[src/rtl/npu_input_loader_if.sv]
// npu_input_loader_if: element stream in, packed vector out; s_last/frame_err exist only with NPU_LOADER_LAST_CHECK_EN
interface npu_input_loader_if #(
  parameter int IN_N       = 4,
  parameter int DATA_WIDTH = 8
);
  logic [DATA_WIDTH-1:0]      s_data;
  logic                       s_valid;
  logic                       s_ready;
  logic [IN_N*DATA_WIDTH-1:0] m_vec;
  logic                       m_valid;
  logic                       m_ready;
`ifdef NPU_LOADER_LAST_CHECK_EN
  logic                       s_last;
  logic                       frame_err;
  modport slave  (input s_data, s_valid, s_last, m_ready, output s_ready, m_vec, m_valid, frame_err);
  modport master (output s_data, s_valid, s_last, m_ready, input s_ready, m_vec, m_valid, frame_err);
`else
  modport slave  (input s_data, s_valid, m_ready, output s_ready, m_vec, m_valid);
  modport master (output s_data, s_valid, m_ready, input s_ready, m_vec, m_valid);
`endif
endinterface

[src/rtl/npu_input_loader.sv]
// npu_input_loader: ping-pong stream-to-vector loader; NPU_LOADER_LAST_CHECK_EN enables s_last framing checks
module npu_input_loader #(
  parameter int IN_N       = 4,
  parameter int DATA_WIDTH = 8
) (
  input logic              clk,
  input logic              rst,
  npu_input_loader_if.slave bus
);
  localparam int CW = $clog2(IN_N);
  localparam logic [CW-1:0] LAST = CW'(IN_N - 1);
  logic [1:0][IN_N-1:0][DATA_WIDTH-1:0] mem_q, mem_d;
  logic [1:0]    full_q, full_d;
  logic          wr_bank_q, wr_bank_d, rd_bank_q, rd_bank_d;
  logic [CW-1:0] elem_cnt_q, elem_cnt_d;
  logic          accept, consume, done, last_in;
`ifdef NPU_LOADER_LAST_CHECK_EN
  logic frame_err_q, frame_err_d;
  assign last_in       = bus.s_last;
  assign bus.frame_err = frame_err_q;
`else
  assign last_in = 1'b0;
`endif
  assign bus.s_ready = !full_q[wr_bank_q];
  assign bus.m_valid = full_q[rd_bank_q];
  assign bus.m_vec   = mem_q[rd_bank_q];
  assign accept      = bus.s_valid && bus.s_ready;
  assign consume     = bus.m_valid && bus.m_ready;
  assign done        = accept && (elem_cnt_q == LAST || last_in);
  // write beats into the fill bank, close frames early on s_last with zero-fill, free banks on consume
  always_comb begin
    mem_d      = mem_q;
    full_d     = full_q;
    wr_bank_d  = wr_bank_q;
    rd_bank_d  = rd_bank_q;
    elem_cnt_d = elem_cnt_q;
    if (accept) begin
      mem_d[wr_bank_q][elem_cnt_q] = bus.s_data;
      elem_cnt_d = done ? '0 : elem_cnt_q + CW'(1);
    end
    if (done) begin
      for (int k = 0; k < IN_N; k++) if (CW'(k) > elem_cnt_q) mem_d[wr_bank_q][k] = '0;
      full_d[wr_bank_q] = 1'b1;
      wr_bank_d = !wr_bank_q;
    end
    if (consume) begin
      full_d[rd_bank_q] = 1'b0;
      rd_bank_d = !rd_bank_q;
    end
  end
`ifdef NPU_LOADER_LAST_CHECK_EN
  // flag frames whose s_last does not coincide with the final element
  always_comb frame_err_d = accept && (last_in ? elem_cnt_q != LAST : elem_cnt_q == LAST);
  // framing-error pulse register
  always_ff @(posedge clk) frame_err_q <= rst ? 1'b0 : frame_err_d;
`endif
  // bank state registers; reset overrides any handshake
  always_ff @(posedge clk) begin
    if (rst) begin
      mem_q      <= '0;
      full_q     <= '0;
      wr_bank_q  <= 1'b0;
      rd_bank_q  <= 1'b0;
      elem_cnt_q <= '0;
    end else begin
      mem_q      <= mem_d;
      full_q     <= full_d;
      wr_bank_q  <= wr_bank_d;
      rd_bank_q  <= rd_bank_d;
      elem_cnt_q <= elem_cnt_d;
    end
  end
endmodule

[src/flat_wrapper.sv]
// flat-port wrapper written by rule: the top's interface ports become plain ports
module npu_input_loader_flat 
#(
  parameter int IN_N       = 4,
  parameter int DATA_WIDTH = 8
)
  (clk, rst, bus_s_data, bus_s_valid, bus_m_ready, bus_s_ready, bus_m_vec, bus_m_valid);
  npu_input_loader_if #(.IN_N(IN_N), .DATA_WIDTH(DATA_WIDTH)) bus_i ();
  input logic clk;
  input logic rst;
  input wire logic [$bits(bus_i.s_data)-1:0] bus_s_data;
  input wire logic [$bits(bus_i.s_valid)-1:0] bus_s_valid;
  input wire logic [$bits(bus_i.m_ready)-1:0] bus_m_ready;
  output wire logic [$bits(bus_i.s_ready)-1:0] bus_s_ready;
  output wire logic [$bits(bus_i.m_vec)-1:0] bus_m_vec;
  output wire logic [$bits(bus_i.m_valid)-1:0] bus_m_valid;
  assign bus_i.s_data = bus_s_data;
  assign bus_i.s_valid = bus_s_valid;
  assign bus_i.m_ready = bus_m_ready;
  assign bus_s_ready = bus_i.s_ready;
  assign bus_m_vec = bus_i.m_vec;
  assign bus_m_valid = bus_i.m_valid;
  npu_input_loader #(.IN_N(IN_N), .DATA_WIDTH(DATA_WIDTH)) u_core (.clk(clk), .rst(rst), .bus(bus_i));
endmodule
[config.mk]
export PLATFORM = ihp-sg13g2
export DESIGN_NAME = npu_input_loader_flat
export DESIGN_NICKNAME = d
export VERILOG_FILES = /design/src/rtl/npu_input_loader_if.sv /design/src/rtl/npu_input_loader.sv /design/src/flat_wrapper.sv
export SDC_FILE = /design/constraint.sdc
export NUM_CORES = 1
export LEC_CHECK = 0
export ABC_CLOCK_PERIOD_IN_PS = 1000
export BUFFER_PORTS_ARGS = -buffer_cell sg13g2_buf_4
export CORE_ASPECT_RATIO = 1.75
export CORE_MARGIN = 20
export CORE_UTILIZATION = 58
export DETAILED_ROUTE_END_ITERATION = 8
export PLACE_DENSITY = 0.82
export SLEW_MARGIN = 20
export SYNTH_ARGS = -nofsm -noshare
export SYNTH_HDL_FRONTEND = slang
export SYNTH_SLANG_ARGS = --single-unit
[constraint.sdc]
create_clock -name clk -period 1 [get_ports clk]
set_input_delay 0.05 -clock clk [delete_from_list [all_inputs] [get_ports clk]]
set_output_delay 0.05 -clock clk [all_outputs]
set_load 0.03 [all_outputs]
==> impl_metrics.yaml, run 1 <==
hold_path:
  timing.hold.worst_endpoint: "u_core.mem_q[46]"
  hold_path_startpoint: "bus_s_data[6]"
  worst_hold_path.num_cells: 3
  timing.hold.worst.class: "primary input to flop"
timing:
  worst-slew-pin-transition_ps: 252
  clock_skew_ps: 3.86
  timing.final.crit_share_pct: 104
  final_hold_viol_count: 0
  max_freq_mhz: 960
  setup_viol_count_final: 33
  timing.final.crit_period_ps: 1040
  final_max_slew_viol_count: 0
  grt_setup_unrepaired: "yes"
  sum_of_negative_setup_slack_ps: -646
  slew_headroom_pct: 90.0
  fanout_violations: 1
  setup_ws_ps: -41.6
logic_synthesis:
  seq_area_frac_synth_pct: 53.1
  yosys_warnings: 1
  post_synth.cell_area_avg_um2: 21.7
  synth_most_common_cell: "mux2_1"
  ys.flop_type: "dfrbpq_1"
  yosys.area.top_type_share_pct: 53.1
  synth.area.top_cells: "dfrbpq_1 (53%), mux2_1 (27%), nor2b_1 (9.0%), nor2b_2 (2.0%), buf_4 (1.8%)"
  netlist_area_um2: 6450
  netlist_instances: 298
  ys_types: 20
  post_synth_most_frequent_cells: "mux2_1 (97), dfrbpq_1 (70), nor2b_1 (64)"
  ys_seq_elements: 70
  post-synth-top-area-cell: "dfrbpq_1"
cts:
  ctsLongestPathBuffers: 2
  clock_tree.root_cell: "buf_4"
  h-tree-depth: 4
  tritoncts: "done"
  number_of_sinks_on_the_clock_net: 70
  clk_pin_slew_ps: 30
  cts_made_buffers: 17
  clkLatencyLatePin_ps: 330
floorplan:
  fp.coreArea_um2: 10800
  tap_cells: 0
  initial_utilization_pct: 59.9
  number_of_top_level_design_ports: 46
  die_width_um: 120
  row_count: 36
  die_area_um2: 21500
  die_h_um: 180
grt:
  first_global_vias: 2547
  grt_pass1_wl_um: 17500
  largest_net_degree_at_the_start_of_global_routing: 17
  globalRouteOverflowTotal: 0
  grt.total_usage_pct: 7.85
  grt_antenna_before_repair: 0
worst_setup_path:
  startpoint_type: "flop"
  worstReg2RegEnd: "u_core.mem_q[58]"
  worst_path_most_repeated_cell: "buf_8"
  worstPathCellList: "buf_8 > buf_16 > mux2_1 > buf_8"
  reg_to_reg_start: "u_core.elem_cnt_q[1]"
  endpoint_type_of_the_worst_setup_path: "output port"
  critical_path_class: "flop to output port"
  cp.buffers_inverters: 3
  worstPathMaxFanout: 6
  critPathRequiredTime_ps: 950
  crit_path_max_delay_cell_type: "dfrbpq_2"
  critical-path-max-stage-delay_ps: 200
  worst-r2r-setup-slack_ps: 80
  critical_path_data_arrival_time_ps: 990
  worst_reg2reg_path_depth: 4
  timing.critical_path.max_delay_family: "buffers and inverters"
detailed_routing:
  detail_route.wirelength_um: 11400
  antenna_violating_nets_post_route: 0
  drc: 0
  vias_per_cell: 5.29
  drtPass1Iterations: 4
  wire_per_inst_um: 24.6
  dr.first_iter.drc_count: 186
  detailroute.via_count: 2443
placed_design:
  place.port_buffers: 45
  gp_routability_congestion: 0.515
  dp_hpwl_um: 8350
  dpl.cell_count: 426
layout:
  storage_cell_area_um2: 3440
  flow.area_growth_from_synthesis_pct: 31.7
  antenna-diode-count: 0
  final_nets: 466
  layout-drive-gt1-share_pct: 21.9
  multiInputGateArea_um2: 2750
  fillCellCount: 433
  layoutNonFillerInstCount: 462
outcome:
  outcome: "complete, but fails checks"
  violations: "fanout limit, setup timing"
pwr:
  power.ir.vdd_worst_mv: 7.87
  total_power_mw: 6.27
  power_leakage_nw: 212
  pwr_density_cell_nw_per_um2: 738
run:
  max_cap_viol_count: 0
-- flip-flops by register name, summed over array words and instances (netlist names) --
name               flops
u_core.full_q          2
u_core.wr_bank_q       1
u_core.elem_cnt_q      2
u_core.rd_bank_q       1
u_core.mem_q          64
-- what timing repair did --
| item | 4_1_cts | 5_1_grt |
|---|---|---|
| hold buffers | 3 | 0 |
| gates resized for setup | 23 | 8 |
| setup buffers | 4 | 2 |
| endpoints found under the setup margin | 27 | 47 |
| endpoints found under the hold margin | 6 | 0 |
| pin swaps | 0 | 1 |
-- cells by family (layout without fill, tap and decap cells) --
| logic type | after synthesis | count (layout) | share of synthesized area (%) |
|---|---|---|---|
| mux | 97 | 97 | 27.3 |
| simple gates | 92 | 92 | 13.7 |
| flops | 70 | 70 | 53.1 |
| buf+inv | 27 | 122 | 4.22 |
| compound gates | 11 | 11 | 1.55 |
| other cells | 1 | 70 | 0.112 |
-- metal layers --
layer	global-route usage [%]	vias up	share of wire (%)	wire length [um]
Metal1	-	1322	-	-
Metal2	22.1	1082	59	6750
Metal3	10.8	39	38	4310
Metal4	0	0	2.9	326
Metal5	0	-	0	0
-- tightest hold or removal path, cell delays in order --
cell and delay, ps:
buf_4 60, nor2b_2 110, mux2_1 120
-- through the flow --
stage	setup WS (ps)	instance area, um2	hold WS [ps]	utilization, %
floorplan	165	6950	186	-
global placement	95.2	7720	259	71.6
detailed placement	49.2	7720	267	71.6
CTS	-56.2	8390	34.2	77.9
global route	-113	8500	18.8	78.8
finish	-41.6	8500	41.2	78.8
-- worst max-delay path by stage --
stage                          from          endpoint  slack [ps]  depth (start not counted)
2_1_floorplan  u_core.elem_cnt_q[0]  u_core.mem_q[56]         160                          4
3_3_place_gp   u_core.elem_cnt_q[1]  u_core.mem_q[31]         100                          4
3_5_place_dp   u_core.elem_cnt_q[1]  u_core.mem_q[29]          50                          4
4_1_cts            u_core.rd_bank_q      bus_m_vec[6]         -60                          4
5_1_grt            u_core.rd_bank_q      bus_m_vec[6]        -110                          4
6_report           u_core.rd_bank_q      bus_m_vec[6]         -40                          4
-- report_power, final --
group	switching, mW	internal [mW]
sequential	0.0202	3.85
combinational	0.199	0.197
clock	0.769	1.23
total	0.988	5.28
-- area by class of cell --
| cell class | count | area share (%) |
|---|---|---|
| Sequential cell | 70 | 40.4 |
| Inverter | 6 | 0.384 |
| Multi-Input combinational cell | 200 | 32.3 |
| Clock inverter | 10 | 0.641 |
| Tie cell | 70 | 5.98 |
| Clock buffer | 17 | 4.61 |
| Timing Repair Buffer | 89 | 15.6 |
-- cells in the final DEF, fill, tap and decap left out --
master / n
a21oi_1: 6
and3_1: 1
buf_1: 17
buf_16: 3
buf_2: 9
buf_4: 46
buf_8: 28
dfrbpq_1: 66
dfrbpq_2: 4
dlygate4sd3_1: 3
inv_1: 16
mux2_1: 96
mux2_2: 1
nand2_1: 4
nand3_1: 2
nand3b_1: 1
nand4_1: 4
nor2_1: 2
nor2b_1: 64
nor2b_2: 10
nor3_1: 1
o21ai_1: 5
or3_1: 3
tiehi: 70
Power figures use the tool's default switching activity.
==> run 2, diff against run 1 <==
Settings changed: ABC_AREA set to 1.
==> run 2 against run 1 <==
The flow still finishes with violations (fanout limit, setup timing); worst hold slack better by 6.8 ps; fmax down 6.4%; clock-buffer cell count unchanged; combinational power up 55%; largest cell class unchanged; highest routed layer is now Metal5.
==> impl_metrics.yaml, run 2 <==
logic_synthesis:
  post-synth-top-area-cell: "dfrbpq_1"
  ys_types: 23
  seq_area_frac_synth_pct: 52.4
  synth.area.top_cells: "dfrbpq_1 (52%), o21ai_1 (8.2%), a21oi_1 (7.5%), nand2_1 (7.3%), inv_1 (4.9%)"
  synth_most_common_cell: "dfrbpq_1"
  netlist_instances: 425
  post_synth_most_frequent_cells: "dfrbpq_1 (70), nand2_1 (66), inv_1 (59), o21ai_1 (59), a21oi_1 (54)"
  ys_seq_elements: 70
  yosys.area.top_type_share_pct: 52.4
  yosys_warnings: 1
  ys.flop_type: "dfrbpq_1"
  netlist_area_um2: 6550
  post_synth.cell_area_avg_um2: 15.4
worst_setup_path:
  worstPathMaxFanout: 6
  critPathRequiredTime_ps: 950
  critical_path_class: "flop to output port"
  critical_path_data_arrival_time_ps: 1060
  startpoint_type: "flop"
  endpoint_type_of_the_worst_setup_path: "output port"
  worst-r2r-setup-slack_ps: -60
layout:
  largest_reg_flops: 64
  antenna-diode-count: 0
  mostFrequentLayoutCells: "tiehi (70), inv_1 (65), dfrbpq_1 (64)"
  storage_cell_area_um2: 3440
  mostFrequentLayoutCell: "tiehi"
  flow.area_growth_from_synthesis_pct: 42.0
  top_register: "u_core.mem_q"
  layoutNonFillerInstCount: 627
  reg.largest.list: "u_core.mem_q: 64 flops, u_core.elem_cnt_q: 2 flops, u_core.full_q: 2 flops"
  fillCellCount: 363
  multiInputGateArea_um2: 2630
  layout-drive-gt1-share_pct: 29.3
  finalInstanceArea_um2: 9300
  final_nets: 631
run:
  max_cap_viol_count: 0
timing:
  clock_skew_ps: 7.60
  timing.final.crit_share_pct: 111
  setup_ws_ps: -113
  sum_of_negative_setup_slack_ps: -3120
  worst-slew-pin-transition_ps: 202
  final_max_slew_viol_count: 0
  slew_headroom_pct: 91.9
  max_freq_mhz: 899
  setup_viol_count_final: 53
  grt_setup_unrepaired: "yes"
  fanout_violations: 1
  final_hold_viol_count: 0
  timing.final.crit_period_ps: 1110
cts:
  ctsLongestPathBuffers: 2
  cts_made_buffers: 17
  h-tree-depth: 4
  tritoncts: "done"
  clk_pin_slew_ps: 30
  clkLatencyLatePin_ps: 340
  number_of_sinks_on_the_clock_net: 70
  clock_tree.root_cell: "buf_4"
detailed_routing:
  detail_route.wirelength_um: 14200
  vias_per_cell: 5.55
  drtPass1Iterations: 4
  detailroute.via_count: 3479
  antenna_violating_nets_post_route: 0
  drc: 0
  dr.first_iter.drc_count: 183
  wire_per_inst_um: 22.6
pwr:
  pwr_density_cell_nw_per_um2: 703
  power.ir.vdd_worst_mv: 8.25
  power_leakage_nw: 184
  total_power_mw: 6.53
floorplan:
  fp.coreArea_um2: 10800
  die_h_um: 181
  row_count: 36
  initial_utilization_pct: 60.4
  tap_cells: 0
  number_of_top_level_design_ports: 46
  die_area_um2: 21700
  die_width_um: 120
placed_design:
  gp_routability_congestion: 0.488
  placed_area_um2: 7910
  dp_hpwl_um: 9500
  dpl.cell_count: 571
  place.port_buffers: 45
  dp_worst_setup_slack_ps: -15.3
grt:
  grt.total_usage_pct: 8.71
  largest_net_degree_at_the_start_of_global_routing: 17
  globalRouteOverflowTotal: 0
  first_global_vias: 3242
  grt_antenna_before_repair: 0
  grt_pass1_wl_um: 20600
outcome:
  violations: "fanout limit, setup timing"
  outcome: "complete, but fails checks"
hold_path:
  timing.hold.worst.class: "primary input to flop"
-- run 2: changes by cell type in the layout (fill, tap and decap cells not counted), sizes merged, moves of 2 or more --
cell and change:
buf +37, nor2 +3, nor2b -57, nand2 +72
nor3 +2, a21oi +48, or3 -3, nand4 +12
o21ai +54, inv +54, nand2b +8, mux2 -89
nand3 +18, dlygate4sd3 +7
-- run 2: stage by stage --
stage	util [%]	hold WS (ps)
after floorplan	-	166
after global placement	73.0	210
after detailed placement	73.0	213
after CTS	80.7	33.2
after global routing	85.7	46.7
final	85.7	47.9
-- run 2: layout make-up --
| cell class | count | share of cell area [%] |
|---|---|---|
| Inverter | 60 | 3.65 |
| Clock buffer | 17 | 4.22 |
| Multi-Input combinational cell | 267 | 28.2 |
| Clock inverter | 10 | 0.585 |
| Timing Repair Buffer | 133 | 20.8 |
| Tie cell | 70 | 5.46 |
| Sequential cell | 70 | 37.0 |
-- run 2: power breakdown --
| part | internal (mW) | switching, mW |
|---|---|---|
| Sequential | 3.88 | 0.0257 |
| Clock | 1.24 | 0.773 |
| Combinational | 0.269 | 0.345 |
| Total | 5.39 | 1.14 |
-- run 2: what timing repair did --
item / in CTS / in global routing
endpoints found under the hold margin: 51 / 0
gates cloned: 0 / 0
setup buffers: 6 / 13
pin swaps: 12 / 21
gates resized for setup: 33 / 82
endpoints found under the setup margin: 43 / 89
hold buffers: 10 / 0
-- run 2: critical path, cell delays in order (launching register included) --
cell and delay (ps):
dfrbpq_2 240, buf_8 120, buf_8 80, mux2_1 190, buf_8 100
-- run 2: kinds of logic after synthesis --
logic type / synth area share (%)
flip-flops: 52.4
AND/OR/NAND/NOR: 19.5
buffers and inverters: 9.98
multiplexers: 2.22
other: 0.111
AO/OA/AOI/OAI: 15.9
-- run 2: worst paths after layout --
check,from,endpoint,cells after the start
max,u_core.rd_bank_q,bus_m_vec[7],4
min,bus_s_valid,u_core.mem_q[13],5
max reg2reg,u_core.full_q[1],u_core.mem_q[63],8
min reg2reg,u_core.mem_q[41],u_core.mem_q[41],2
-- run 2: layer usage --
layer | GRT usage (%) | share of wire, % | wire [um]
Metal2 | 24.7 | 59 | 8380
Metal3 | 11.5 | 35 | 4920
Metal4 | 0 | 5.9 | 831
Metal5 | 0 | 0.18 | 25
==> run 3, diff against run 2 <==
Settings changed: ABC_CLOCK_PERIOD_IN_PS 1000 to 940, CORE_UTILIZATION 58 to 52, PLACE_DENSITY 0.82 to 0.77.
Clock period 1 ns to 0.94 ns, I/O delays scaled along.
==> run 3 against run 2 <==
Utilization down 5.3 points; combinational power rose by 12%; worst setup slack better by 50 ps; clock skew down 2.6 ps; sequential power is 6.4% higher; first-iteration DRC count is 13% higher; non-clock buffer count increased by 6; global-route usage is 0.59 points lower; register-to-register slack about the same; clock power up 80%; clock-buffer cell count unchanged; final cell count is 0.96% higher; the flow still finishes with violations (fanout limit, setup timing).
==> impl_metrics.yaml, run 3 (synthesis results as in run 2) <==
detailed_routing:
  vias_per_cell: 5.49
  detail_route.wirelength_um: 14600
  wire_per_inst_um: 23.1
  dr.first_iter.drc_count: 206
  detailroute.via_count: 3473
  antenna_violating_nets_post_route: 0
  drc: 0
  drtPass1Iterations: 4
worst_setup_path:
  worstReg2RegEnd: "u_core.mem_q[55]"
  cp.buffers_inverters: 4
  timing.critical_path.max_delay_family: "buffers and inverters"
  worst_reg2reg_path_depth: 8
  critical_path_class: "flop to flop"
  crit_path_max_delay_cell_type: "dfrbpq_2"
  critPathRequiredTime_ps: 1110
  reg_to_reg_start: "u_core.full_q[1]"
  critical-path-max-stage-delay_ps: 180
  startpoint_type: "flop"
  cp-endpoint: "u_core.mem_q[55]"
  crit_cells: 8
  critical_path_data_arrival_time_ps: 1170
  worst_path_most_repeated_cell: "inv_2"
  worst-r2r-setup-slack_ps: -60
  worstPathMaxFanout: 6
  setup.worst_path.start: "u_core.full_q[1]"
  endpoint_type_of_the_worst_setup_path: "flop"
  worstPathCellList: "inv_2 > nand3_1 > buf_1 > inv_2 > nand2_2 > buf_8 > o21ai_1 > a21oi_1"
grt:
  largest_net_degree_at_the_start_of_global_routing: 17
  grt_pass1_wl_um: 21100
  first_global_vias: 3220
  grt_antenna_before_repair: 0
  globalRouteOverflowTotal: 0
  grt.total_usage_pct: 8.12
layout:
  final_nets: 637
  mostFrequentLayoutCell: "tiehi"
  top_register: "u_core.mem_q"
  reg.largest.list: "u_core.mem_q: 64 flops, u_core.elem_cnt_q: 2 flops, u_core.full_q: 2 flops"
  flow.area_growth_from_synthesis_pct: 49.1
  multiInputGateArea_um2: 2680
  storage_cell_area_um2: 3440
  finalInstanceArea_um2: 9760
  fillCellCount: 452
  antenna-diode-count: 0
  layout-drive-gt1-share_pct: 30.2
  largest_reg_flops: 64
  mostFrequentLayoutCells: "tiehi (70), inv_1 (65), dfrbpq_1 (65)"
timing:
  setup_ws_ps: -62.8
  clock_skew_ps: 5.01
  fanout_violations: 1
  grt_setup_unrepaired: "yes"
  setup_viol_count_final: 64
  worst-slew-pin-transition_ps: 208
  slew_headroom_pct: 91.7
  final_max_slew_viol_count: 0
  max_freq_mhz: 997
  final_hold_viol_count: 0
  timing.final.crit_share_pct: 107
  timing.final.crit_period_ps: 1000
floorplan:
  initial_utilization_pct: 53.9
  row_count: 38
  tap_cells: 0
  die_area_um2: 23500
  die_h_um: 188
  die_width_um: 125
  fp.coreArea_um2: 12100
  number_of_top_level_design_ports: 46
pwr:
  total_power_mw: 8.47
  power.ir.vdd_worst_mv: 6.23
  pwr-share-comb_pct: 8.1
  cellInternalPower_mw: 7.01
  power_switching_share_pct: 17.2
  clkPwrFrac_pct: 42.7
  pwr_density_cell_nw_per_um2: 868
  power.switching_mw: 1.46
  power.share.sequential_pct: 49.2
  power_leakage_nw: 244
cts:
  clock_tree.root_cell: "buf_8"
  number_of_sinks_on_the_clock_net: 70
  clkLatencyLatePin_ps: 290
  clk_pin_slew_ps: 30
  cts_made_buffers: 17
  tritoncts: "done"
  h-tree-depth: 4
  ctsLongestPathBuffers: 2
placed_design:
  place.port_buffers: 45
  placed_area_um2: 8020
  dp_hpwl_um: 9670
  gp_routability_congestion: 0.493
outcome:
  violations: "fanout limit, setup timing"
  outcome: "complete, but fails checks"
run:
  max_cap_viol_count: 0
hold_path:
  timing.hold.worst.class: "primary input to flop"
[run 3: changes by cell type in the layout (fill, tap and decap cells not counted)]
cell,change
nand2_2,-1
nand2_1,+1
buf_16,+16
dfrbpq_2,-1
buf_8,-15
a21oi_1,-11
buf_2,-4
dfrbpq_1,+1
buf_1,+8
buf_4,+1
a21oi_2,+11
[run 3: worst min-delay path by stage]
stage | cells after the start | slack [ps] | to | from
detailed placement | 2 | 210 | u_core.rd_bank_q | rst
finish | 7 | 190 | u_core.mem_q[17] | bus_s_valid
floorplan | 2 | 160 | u_core.mem_q[32] | bus_s_data[0]
CTS | 6 | 150 | u_core.mem_q[15] | bus_s_valid
global route | 7 | 190 | u_core.mem_q[17] | bus_s_valid
global placement | 2 | 210 | u_core.rd_bank_q | rst
[run 3: tightest hold or removal path: stages]
cell and delay [ps]:
buf_4 60, nand2_2 40, buf_1 70, inv_2 40, nand2_2 50, buf_8 90, a21oi_1 50
[run 3: metal layers]
layer | global-route usage [%] | wire, um | vias to the layer above
Metal1 | - | - | 1795
Metal2 | 24.1 | 9110 | 1585
Metal3 | 10.1 | 5020 | 93
Metal4 | 0 | 483 | 0
Metal5 | 0 | 0 | -
[run 3: what timing repair did]
item / in CTS / in global routing
hold buffers: 10 / 0
endpoints found under the hold margin: 36 / 0
setup buffers: 4 / 16
gates resized for setup: 39 / 77
setup endpoints to repair: 69 / 88
cloned: 0 / 0
pin swaps: 15 / 25
[run 3: power groups by stage]
stage,logic [mW],clock network (mW),registers [mW]
after floorplan,0.327,0,4.19
after global placement,0.544,0,4.19
after detailed placement,0.554,0,4.19
after CTS,0.598,3.65,4.16
after global routing,0.744,3.77,4.17
final,0.690,3.62,4.16
[run 3: metrics by stage]
step	utilization, %	setup slack, ps	TNS, ps	std cells	hold WS, ps
3_3_place_gp	66.1	-7.51	-18.6	576	208
5_1_grt	80.4	-127	-6920	633	189
3_5_place_dp	66.1	-36.9	-342	576	207
2_1_floorplan	-	20.2	0	494	163
4_1_cts	76.0	-68.4	-1450	617	151
6_report	80.4	-62.8	-1700	633	194
[run 3: layout make-up]
| class | instances | area share (%) |
|---|---|---|
| Tie cell | 70 | 5.21 |
| Timing Repair Buffer | 139 | 20.4 |
| Inverter | 60 | 3.48 |
| Sequential cell | 70 | 35.2 |
| Multi-Input combinational cell | 267 | 27.5 |
| Clock inverter | 10 | 0.558 |
| Clock buffer | 17 | 7.68 |
